`src/rtl/param_frame_tx.sv`:
```
// param_frame_tx: sends four data bytes (LSB first) and a control byte over a byte-level UART,
// then waits for the checksum reply and reports ok, error or timeout.
module param_frame_tx #(
    parameter logic [31:0] TIMEOUT_CYCLES = 32'd2010000,
    parameter logic [7:0]  NOCHK_CTRL     = 8'd2
) (
    input  logic        clk,
    input  logic        rst,
    input  logic        start,
    input  logic [7:0]  ctrl_in,
    input  logic [31:0] data_in,
    output logic        busy,
    output logic        done,
    output logic        ack_ok,
    output logic        ack_err,
    output logic        timed_out,
    output logic [7:0]  rsp_byte,
    output logic        transmit,
    output logic [7:0]  tx_byte,
    input  logic        is_transmitting,
    input  logic        received,
    input  logic [7:0]  rx_byte
);
    typedef enum logic [2:0] {IDLE, SEND, WAIT_HI, WAIT_LO, WAIT_ACK, DONE} state_t;
    state_t      state, state_nx;
    logic [31:0] data_q, timer;
    logic [7:0]  ctrl_q, chk;
    logic [2:0]  idx;
    logic [2:0]  res;
    logic        expired;

    assign expired = timer == TIMEOUT_CYCLES - 32'd1;

    always_comb begin
        state_nx  = state;
        busy      = state != IDLE && state != DONE;
        done      = state == DONE;
        transmit  = state == SEND && !is_transmitting;
        tx_byte   = idx[2] ? ctrl_q : data_q[8*idx[1:0] +: 8];
        ack_ok    = done && res[0];
        ack_err   = done && res[1];
        timed_out = done && res[2];
        case (state)
            IDLE:     if (start) state_nx = SEND;
            SEND:     if (!is_transmitting) state_nx = WAIT_HI;
            WAIT_HI:  if (is_transmitting) state_nx = WAIT_LO;
            WAIT_LO:  if (!is_transmitting) state_nx = idx == 3'd4 ? WAIT_ACK : SEND;
            WAIT_ACK: if (received || expired) state_nx = DONE;
            default:  state_nx = IDLE;
        endcase
    end

    always_ff @(posedge clk) begin
        if (rst) begin
            state    <= IDLE;
            data_q   <= '0;
            ctrl_q   <= '0;
            chk      <= '0;
            idx      <= '0;
            timer    <= '0;
            rsp_byte <= '0;
            res      <= '0;
        end else begin
            state <= state_nx;
            if (state == IDLE && start) begin
                data_q <= data_in;
                ctrl_q <= ctrl_in;
                chk    <= data_in[7:0] + data_in[15:8] + data_in[23:16] + data_in[31:24];
                idx    <= '0;
            end
            if (state == WAIT_LO && !is_transmitting) begin
                if (idx != 3'd4) idx <= idx + 3'd1;
                timer <= '0;
            end
            // A reply arriving on the expiry cycle still counts as a reply.
            if (state == WAIT_ACK) begin
                timer <= timer + 32'd1;
                if (received) begin
                    rsp_byte <= rx_byte;
                    res      <= (rx_byte == chk || ctrl_q == NOCHK_CTRL) ? 3'b001 : 3'b010;
                end else if (expired) begin
                    res <= 3'b100;
                end
            end
        end
    end
endmodule

```
`config.mk`:
```
export PLATFORM = ihp-sg13g2
export DESIGN_NAME = param_frame_tx
export DESIGN_NICKNAME = d
export VERILOG_FILES = /design/src/rtl/param_frame_tx.sv
export SDC_FILE = /design/constraint.sdc
export NUM_CORES = 1
export LEC_CHECK = 0
export ABC_CLOCK_PERIOD_IN_PS = 2430
export BUFFER_PORTS_ARGS = -buffer_cell sg13g2_buf_2
export CAP_MARGIN = 20
export CORE_MARGIN = 20
export CORE_UTILIZATION = 60
export DETAILED_ROUTE_END_ITERATION = 6
export HOLD_SLACK_MARGIN = 0.1
export MAX_ROUTING_LAYER = Metal4
export PLACE_DENSITY = 0.83
export SLEW_MARGIN = 20
export SYNTH_ARGS = -nofsm -noshare
export SYNTH_HDL_FRONTEND = slang
export SYNTH_SLANG_ARGS = --single-unit
export TNS_END_PERCENT = 100
```
`constraint.sdc`:
```
create_clock -name clk -period 2.43 [get_ports clk]
set_clock_uncertainty 0.15 [all_clocks]
set_input_delay 0.1215 -clock clk [delete_from_list [all_inputs] [get_ports clk]]
set_output_delay 0.1215 -clock clk [all_outputs]
set_load 0.01 [all_outputs]
```
==> impl_metrics.env, run 1 <==
export IMPL_status="complete, but fails checks"
export IMPL_violations="fanout limit"
export IMPL_postLayoutCoreUtil=0.7796
export IMPL_cts_setup_buffers=0
export IMPL_wirelength_um=24600
export IMPL_clk_latency_ns=0.35
export IMPL_slowest_delay_ns=0.42
export IMPL_powerDensity_nw_per_um2=269.9
export IMPL_port_buffers=74
export IMPL_endpoint_kind="flop"
export IMPL_gp_congestion=0.6699
export IMPL_instances_no_fill=1028
export IMPL_yosys_area_top_type="dfrbpq_1"
export IMPL_drv_fanout=1
export IMPL_grt_pass1_vias=6010
export IMPL_p_seq_frac=0.601
export IMPL_antenna_found_initial=0
export IMPL_max_slew_margin_rel=0.8341
export IMPL_track_usage=0.1494
export IMPL_cp_required_ns=2.51
export IMPL_fin_crit_sh=0.9462
export IMPL_r2r_start="state[2]$_SDFFE_PP0P_"
export IMPL_maxCapViolCount=0
export IMPL_worstPathCellList="nor2b_2 > nor2b_1 > buf_4 > buf_2 > and2_1 > buf_2 > nand2_1 > dlygate4sd3_1 > a21oi_2 > dlygate4sd3_1"
export IMPL_tns_ns=0
export IMPL_clock_root_buffer="buf_4"
export IMPL_die_area_um2=31190
export IMPL_slew_viol_final=0
export IMPL_ys_ff_latch=97
export IMPL_layout_drive_gt1_share=0.1031
export IMPL_clk_pin_slew_ns=0.04
export IMPL_initial_core_util=0.6209
export IMPL_ys_warn_count=1
export IMPL_diodes=0
export IMPL_synthTopCellsByArea="dfrbpq_1 42%, a21oi_1 9.2%, nand2_1 8.7%, xnor2_1 4.1%, nor2_1 4.0%"
export IMPL_max_freq_mhz=434.9
export IMPL_hpwl_um=17640
export IMPL_routedWlPerCell_um=23.93
export IMPL_syn_inst=765
export IMPL_p_comb_frac=0.153
export IMPL_internal_power_mw=3.029
export IMPL_rsz0062_at_grt="no"
export IMPL_leakagePower_nw=342.4
export IMPL_cp_startpoint="state[2]$_SDFFE_PP0P_"
export IMPL_cp_start_kind="flop"
export IMPL_max_vdd_ir_drop_uv=2658
export IMPL_drc=0
export IMPL_drt_iter0_markers=413
export IMPL_synthesis_area_um2=11200
export IMPL_min_path_type="flop to flop"
export IMPL_grt_first_pass_wirelength_um=38690
export IMPL_synth_top_area_share=0.4244
export IMPL_hold_violations=0
export IMPL_ys_seq_area_frac=0.4244
export IMPL_p_sw_mw=0.7651
export IMPL_fin_crit_ns=2.299
export IMPL_fin_hold_ws_ns=0.1525
export IMPL_cts_sinks=97
export IMPL_core_um2=18040
export IMPL_grt_max_degree=17
export IMPL_switching_share=0.2016
export IMPL_hold_start="data_q[13]$_SDFFE_PP0P_"
export IMPL_cts_htree_levels=4
export IMPL_synthToLayoutAreaGrowth_pct=25.55
export IMPL_viasPerCell=6.135
export IMPL_fin_total_pwr_mw=3.795
export IMPL_setup_viol=0
export IMPL_die_x_um=176.6
export IMPL_worstPathArrival_ns=2.38
export IMPL_num_vias=6307
export IMPL_clock_power_share=0.246
export IMPL_first_pass_iters=5
export IMPL_design_area_um2=14060
export IMPL_netlist_cell_type_count=38
export IMPL_rows=35
export IMPL_crit_slowest_cell="dlygate4sd3_1"
export IMPL_die_y_um=176.6
export IMPL_tap_cells=0
export IMPL_place_inst=926
export IMPL_final_nets=1068
export IMPL_place_area_um2=12420
export IMPL_crit_path_max_fanout=8
export IMPL_ys_flop_type="dfrbpq_1"
export IMPL_grt_ovfl_total=0
export IMPL_ant_nets=0
export IMPL_place_ws_ns=0.3002
export IMPL_crit_type="flop to flop"
export IMPL_cts_buffer_depth=2
export IMPL_tightest_slew_ns=0.4160
export IMPL_layout_setup_ws_ns=0.1308
export IMPL_ios=75
export IMPL_syn_avg_cell_area_um2=14.64
export IMPL_cts_tree="built"
export IMPL_cts_buffers=17
-- final cells by class --
| class | instances | area [um^2] |
|---|---|---|
| multi-input combinational | 586 | 5819 |
| sequential | 97 | 4754 |
| fill | 745 | 3975 |
| timing repair buffer | 195 | 2195 |
| tie | 97 | 704.0 |
| clock buffer | 17 | 391.9 |
| inverter | 21 | 114.3 |
| clock inverter | 15 | 81.65 |
-- placed cells by master (no fill, tap or decap), types with 2 or more instances in the layout --
cell and count:
a21o_1 8, a21oi_1 112, a221oi_1 5, a22oi_1 12, and2_1 23, and3_1 5
and4_1 5, buf_1 48, buf_2 76, buf_4 2, buf_8 16, dfrbpq_1 96
dlygate4sd3_1 70, inv_1 36, mux2_1 12, mux2_2 2, mux4_1 8, nand2_1 135
nand2b_1 18, nand3_1 19, nand3b_1 7, nand4_1 13, nor2_1 62, nor2b_1 4
nor3_1 24, nor4_1 10, nor4_2 2, o21ai_1 38, or2_1 8, tiehi 97
xnor2_1 32, xor2_1 13
-- path summary, 6_finish.rpt --
path / end / slack [ns] / depth (start not counted)
worst max register to register: rsp_byte[0]$_SDFFE_PP0P_ / 0.13 / 10
worst min register to register: data_q[13]$_SDFFE_PP0P_ / 0.15 / 2
worst min-delay path: data_q[13]$_SDFFE_PP0P_ / 0.15 / 2
worst max-delay path: rsp_byte[0]$_SDFFE_PP0P_ / 0.13 / 10
-- logic make-up after synthesis --
logic type | after synthesis | synth area share
AOI/OAI and AO/OA | 176 | 0.1495
muxes | 22 | 0.05023
and+or+nand+nor | 343 | 0.2607
buffers and inverters | 81 | 0.05622
xor gates and xnor gates | 45 | 0.05833
DFF | 97 | 0.4244
other | 1 | 0.0006481
-- critical path: cells and delay by family, from the launching register on --
family | cells | cell delay (ns)
buf+inv | 5 | 1.23
flops | 1 | 0.20
compound gates | 1 | 0.09
simple gates | 4 | 0.50
-- cell usage after synthesis (2+ instances only) --
master,instances
nand3_1,19
nand4_1,13
nor2b_1,5
nand2b_1,18
and4_1,5
a221oi_1,5
xnor2_1,32
nand2_1,135
mux2_2,2
and3_1,5
dfrbpq_1,97
a22oi_1,12
a21oi_1,113
buf_2,6
mux4_1,8
mux2_1,12
and2_1,23
or2_1,8
nand3b_1,7
nor4_2,2
o21ai_1,38
a21o_1,8
xor2_1,13
buf_1,47
buf_4,5
buf_8,2
nor2_1,62
inv_1,21
nor4_1,10
nor3_1,24
-- metal layers --
metal	GRT usage	wire length [um]	vias to the layer above	share of wire
Metal5	-	0	-	0
Metal4	0.005277	2023	0	0.082
Metal3	0.1406	9396	340	0.38
Metal2	0.3052	13180	2861	0.54
Metal1	-	-	3106	-
-- power by group through the flow --
stage | sequential [mW] | combinational (mW) | clock [mW]
floorplan | 2.29 | 0.382 | 0
global placement | 2.30 | 0.481 | 0
detailed placement | 2.31 | 0.503 | 0
CTS | 2.28 | 0.560 | 0.950
global route | 2.29 | 0.635 | 1.01
finish | 2.28 | 0.579 | 0.933
-- what timing repair did --
action	CTS	global route
hold endpoints to repair	64	0
hold buffers	70	0
gates resized for setup	0	7
endpoints found under the setup margin	0	7
-- state kept, by name (all words and copies together), names as in the netlist --
name,count
data_q,32
chk,8
ctrl_q,8
state,3
res,3
rsp_byte,8
timer,32
idx,3
Note: power is estimated with default switching activity, not from simulation.
==> run 2: changes to the inputs <==
CTS_BUF_LIST = sg13g2_buf_16   (was unset)
==> run 2 against run 1 <==
Effect of this change: the flow still finishes with violations (fanout limit); clock-buffer cell count unchanged; wire length decreased by 1.3%; global-route usage decreased by 0.31 points; utilization increased by 0.39 points; setup slack got worse by 0.0067 ns; fmax decreased by 0.29%; combinational power about the same; critical path depth increased by 2; first-iteration DRC count increased by 7.7%; critical path type is now input pin to flop; largest cell class unchanged.
==> impl_metrics.env, run 2 (synthesis results as in run 1) <==
export IMPL_tightest_slew_ns=0.4247
export IMPL_leakagePower_nw=345.9
export IMPL_drv_fanout=1
export IMPL_status="complete, but fails checks"
export IMPL_cts_buffers=17
export IMPL_crit_type="input pin to flop"
export IMPL_worstPathArrival_ns=2.25
export IMPL_die_area_um2=31190
export IMPL_rows=35
export IMPL_crit_family="compound AO/OA/AOI/OAI gates"
export IMPL_place_area_um2=12420
export IMPL_ant_nets=0
export IMPL_final_cell_mix="135 x nand2_1, 113 x a21oi_1, 97 x dfrbpq_1, 97 x tiehi, 74 x buf_2"
export IMPL_clock_root_buffer="buf_16"
export IMPL_slew_viol_final=0
export IMPL_tap_cells=0
export IMPL_drt_iter0_markers=445
export IMPL_viasPerCell=6.078
export IMPL_max_vdd_ir_drop_uv=7305
export IMPL_fin_crit_ns=2.306
export IMPL_cts_tree="built"
export IMPL_max_slew_margin_rel=0.8306
export IMPL_antenna_found_initial=0
export IMPL_fin_crit_sh=0.9489
export IMPL_crit_buf_inv=2
export IMPL_grt_first_pass_wirelength_um=38220
export IMPL_synthToLayoutAreaGrowth_pct=26.18
export IMPL_setup_viol=0
export IMPL_tns_ns=0
export IMPL_regToRegSetupSlack_ns=0.37
export IMPL_gp_congestion=0.6699
export IMPL_crit_slowest_cell="dlygate4sd3_1"
export IMPL_first_pass_iters=5
export IMPL_final_nets=1051
export IMPL_layout_drive_gt1_share=0.09891
export IMPL_place_ws_ns=0.3002
export IMPL_die_y_um=176.6
export IMPL_fin_hold_ws_ns=0.1294
export IMPL_crit_path_max_fanout=5
export IMPL_clk_latency_ns=0.22
export IMPL_layout_setup_ws_ns=0.1241
export IMPL_worstPathCellList="dlygate4sd3_1 > buf_2 > xnor2_1 > mux2_2 > o21ai_1 > a221oi_1 > o21ai_1 > and3_1 > nor4_2 > a221oi_1 > mux2_1 > nand2_2"
export IMPL_wirelength_um=24290
export IMPL_powerDensity_nw_per_um2=310.5
export IMPL_reg_top3="data_q: 32 flops, timer: 32 flops"
export IMPL_design_area_um2=14130
export IMPL_ctsResizeCount=0
export IMPL_fillers=720
export IMPL_diodes=0
export IMPL_grt_max_degree=17
export IMPL_port_buffers=74
export IMPL_min_path_type="input pin to flop"
export IMPL_crit_cells=12
export IMPL_instances_no_fill=1011
export IMPL_core_um2=18040
export IMPL_drc=0
export IMPL_hpwl_um=17640
export IMPL_routedWlPerCell_um=24.02
export IMPL_final_common_cell="nand2_1"
export IMPL_rr_worst_depth=9
export IMPL_cts_htree_levels=4
export IMPL_initial_core_util=0.6209
export IMPL_grt_pass1_vias=5962
export IMPL_cts_buffer_depth=2
export IMPL_place_inst=926
export IMPL_ios=75
export IMPL_clk_pin_slew_ns=0.03
export IMPL_hold_violations=0
export IMPL_die_x_um=176.6
export IMPL_cts_sinks=97
export IMPL_min_path_cells=5
export IMPL_grt_ovfl_total=0
export IMPL_cp_start_kind="input pin"
export IMPL_cp_required_ns=2.38
export IMPL_endpoint_kind="flop"
export IMPL_violations="fanout limit"
export IMPL_maxCapViolCount=0
export IMPL_num_vias=6145
export IMPL_max_freq_mhz=433.7
export IMPL_track_usage=0.1463
export IMPL_slowest_delay_ns=0.37
## run 2: cell count changes in the layout (fill, tap and decap cells not counted), moves of 2 or more
| cell | previous run | this run |
|---|---|---|
| buf_2 | 76 | 74 |
| buf_16 | 0 | 17 |
| buf_4 | 2 | 0 |
| dlygate4sd3_1 | 70 | 52 |
| buf_8 | 16 | 0 |
| buf_1 | 48 | 52 |
## run 2: final timing paths
check,startpoint,endpoint
hold / removal,start,state[0]$_SDFFE_PP0P_
setup / recovery,data_in[9],chk[6]$_SDFFE_PP0P_
hold reg to reg,data_q[13]$_SDFFE_PP0P_,data_q[13]$_SDFFE_PP0P_
setup reg to reg,timer[0]$_SDFFE_PP0P_,timer[23]$_SDFFE_PP0P_
## run 2: timing repair
item,4_1_cts,5_1_grt
hold endpoints to repair,58,0
hold buffers,52,0
setup endpoints to repair,0,1
setup buffers,0,1
## run 2: tightest hold or removal path: stages
cell and delay (ns):
buf_2 0.06, nand2b_1 0.04, a21oi_1 0.09, o21ai_1 0.10
nor3_1 0.04
## run 2: area by class of cell
type	count	area [um^2]	area share
clock buffers	17	771.1	0.05457
clock inverters	15	81.65	0.005778
inverters	21	114.3	0.008089
multi-input cells	586	5810	0.4111
flip-flops and latches	97	4752	0.3363
tie cells	97	704.0	0.04982
repair buffers	178	1898	0.1343
## run 2: where the power goes
group	total (mW)	switching (mW)	internal [mW]
sequential	2.29	0.0309	2.26
combinational	0.580	0.322	0.258
clock	1.52	0.491	1.03
## run 2: layer usage
metal | up-vias | routed length, um | track usage
Metal1 | 3073 | - | -
Metal2 | 2766 | 13120 | 0.2964
Metal3 | 306 | 9331 | 0.1397
Metal4 | 0 | 1833 | 0.004837
Metal5 | - | 0 | -
## run 2: stage by stage
| step | util | total power, mW |
|---|---|---|
| after global placement | 0.6887 | 2.783 |
| after global routing | 0.7835 | 4.524 |
| after detailed placement | 0.6887 | 2.809 |
| after floorplan | - | 2.674 |
| final | 0.7835 | 4.387 |
| after CTS | 0.7831 | 4.386 |
==> run 3: changes to the inputs <==
MAX_ROUTING_LAYER = unset   (was Metal4)
==> run 3 against run 2 <==
Effect of this change: the flow still finishes with violations (fanout limit); first-iteration DRC count grew 17%; clock-buffer cell count is the same; fmax shrank 0.63%; largest power group unchanged; sequential power is essentially flat; non-clock buffer count is the same; combinational power is essentially flat; highest routed layer is now Metal5.
==> impl_metrics.env, run 3 (synthesis results as in run 1) <==
export IMPL_drt_iter0_markers=520
export IMPL_max_vdd_ir_drop_uv=7289
export IMPL_antenna_found_initial=0
export IMPL_wirelength_um=24340
export IMPL_routedWlPerCell_um=24.08
export IMPL_cp_start_kind="input pin"
export IMPL_violations="fanout limit"
export IMPL_endpoint_kind="flop"
export IMPL_cts_htree_levels=4
export IMPL_crit_path_max_fanout=5
export IMPL_final_common_cell="nand2_1"
export IMPL_fin_hold_ws_ns=0.1355
export IMPL_tap_cells=0
export IMPL_r2r_start="timer[0]$_SDFFE_PP0P_"
export IMPL_die_x_um=176.6
export IMPL_diodes=0
export IMPL_reg_top3="data_q: 32 flops, timer: 32 flops"
export IMPL_setup_viol=0
export IMPL_place_ws_ns=0.3002
export IMPL_crit_type="input pin to flop"
export IMPL_grt_first_pass_wirelength_um=38120
export IMPL_maxCapViolCount=0
export IMPL_cts_sinks=97
export IMPL_min_to="state[0]$_SDFFE_PP0P_"
export IMPL_final_cell_mix="135 x nand2_1, 113 x a21oi_1, 97 x dfrbpq_1, 97 x tiehi, 74 x buf_2"
export IMPL_postLayoutCoreUtil=0.7835
export IMPL_min_path_cells=5
export IMPL_hold_start="start"
export IMPL_die_y_um=176.6
export IMPL_grt_pass1_vias=5929
export IMPL_max_slew_margin_rel=0.8350
export IMPL_port_buffers=74
export IMPL_tightest_slew_ns=0.4137
export IMPL_num_vias=6228
export IMPL_regToRegSetupSlack_ns=0.39
export IMPL_grt_max_degree=17
export IMPL_r2r_end="timer[23]$_SDFFE_PP0P_"
export IMPL_cts_buffer_depth=2
export IMPL_cts_tree="built"
export IMPL_leakagePower_nw=345.9
export IMPL_clk_latency_ns=0.22
export IMPL_synthToLayoutAreaGrowth_pct=26.18
export IMPL_powerDensity_nw_per_um2=310.6
export IMPL_first_pass_iters=4
export IMPL_fin_total_pwr_mw=4.389
export IMPL_ctsResizeCount=0
export IMPL_status="complete, but fails checks"
export IMPL_fin_crit_ns=2.321
export IMPL_die_area_um2=31190
export IMPL_multi_input_area_um2=5810
export IMPL_grt_ovfl_total=0
export IMPL_initial_core_util=0.6209
export IMPL_cts_buffers=17
export IMPL_fin_crit_sh=0.9550
export IMPL_max_freq_mhz=430.9
export IMPL_layout_setup_ws_ns=0.1095
export IMPL_track_usage=0.1051
export IMPL_gp_congestion=0.5393
export IMPL_hpwl_um=17640
export IMPL_ios=75
export IMPL_ant_nets=0
export IMPL_design_area_um2=14130
export IMPL_core_um2=18040
export IMPL_cp_required_ns=2.38
export IMPL_drc=0
export IMPL_clock_root_buffer="buf_16"
export IMPL_fillers=720
export IMPL_instances_no_fill=1011
export IMPL_place_area_um2=12420
export IMPL_place_inst=926
export IMPL_slew_viol_final=0
export IMPL_rows=35
export IMPL_drv_fanout=1
export IMPL_clk_pin_slew_ns=0.03
export IMPL_viasPerCell=6.160
export IMPL_layout_drive_gt1_share=0.09891
export IMPL_rr_worst_depth=9
export IMPL_min_path_type="input pin to flop"
export IMPL_final_nets=1051
export IMPL_worstPathArrival_ns=2.27
export IMPL_tns_ns=0
export IMPL_hold_violations=0
export IMPL_regArea_um2=4752
==> run 3: cell counts in the layout (fill, tap and decap cells not counted) <==
No cell type changed its count.
==> run 3: where the power goes <==
| part | switching (mW) | total [mW] | internal (mW) |
|---|---|---|---|
| Clock | 0.490 | 1.52 | 1.03 |
| Sequential | 0.0311 | 2.29 | 2.26 |
| Combinational | 0.325 | 0.583 | 0.258 |
| Total | 0.846 | 4.39 | 3.54 |
==> run 3: layer usage <==
metal	part of all wire	global-route usage	wire [um]	vias to the layer above
Metal1	-	-	-	3074
Metal2	0.54	0.2952	13080	2818
Metal3	0.39	0.1401	9413	334
Metal4	0.076	0.004837	1840	2
Metal5	0.00016	0	4	-
==> run 3: how the worst max path moves through the flow <==
stage                           to  cells past startpoint        from
6_report       chk[6]$_SDFFE_PP0P_                     12  data_in[9]
2_1_floorplan  chk[6]$_SDFFE_PP0P_                     11  data_in[9]
4_1_cts        chk[6]$_SDFFE_PP0P_                     12  data_in[9]
3_3_place_gp   chk[6]$_SDFFE_PP0P_                     11  data_in[9]
3_5_place_dp   chk[6]$_SDFFE_PP0P_                     11  data_in[9]
5_1_grt        chk[6]$_SDFFE_PP0P_                     12  data_in[9]
==> run 3: layout make-up <==
class / count / area share
Inverter: 21 / 0.008089
Timing Repair Buffer: 178 / 0.1343
Clock buffer: 17 / 0.05457
Tie cell: 97 / 0.04982
Clock inverter: 15 / 0.005778
Sequential cell: 97 / 0.3363
Multi-Input combinational cell: 586 / 0.4111
==> run 3: worst max-delay path: stages <==
cell,delay (ns)
dlygate4sd3_1,0.37
buf_2,0.10
xnor2_1,0.17
mux2_2,0.26
o21ai_1,0.16
a221oi_1,0.16
o21ai_1,0.16
and3_1,0.23
nor4_2,0.07
a221oi_1,0.20
mux2_1,0.22
nand2_2,0.03
==> run 3: timing repair <==
item,in CTS,in global routing
hold buffers,52,0
setup buffers,0,1
hold endpoints to repair,58,0
endpoints found under the setup margin,0,1
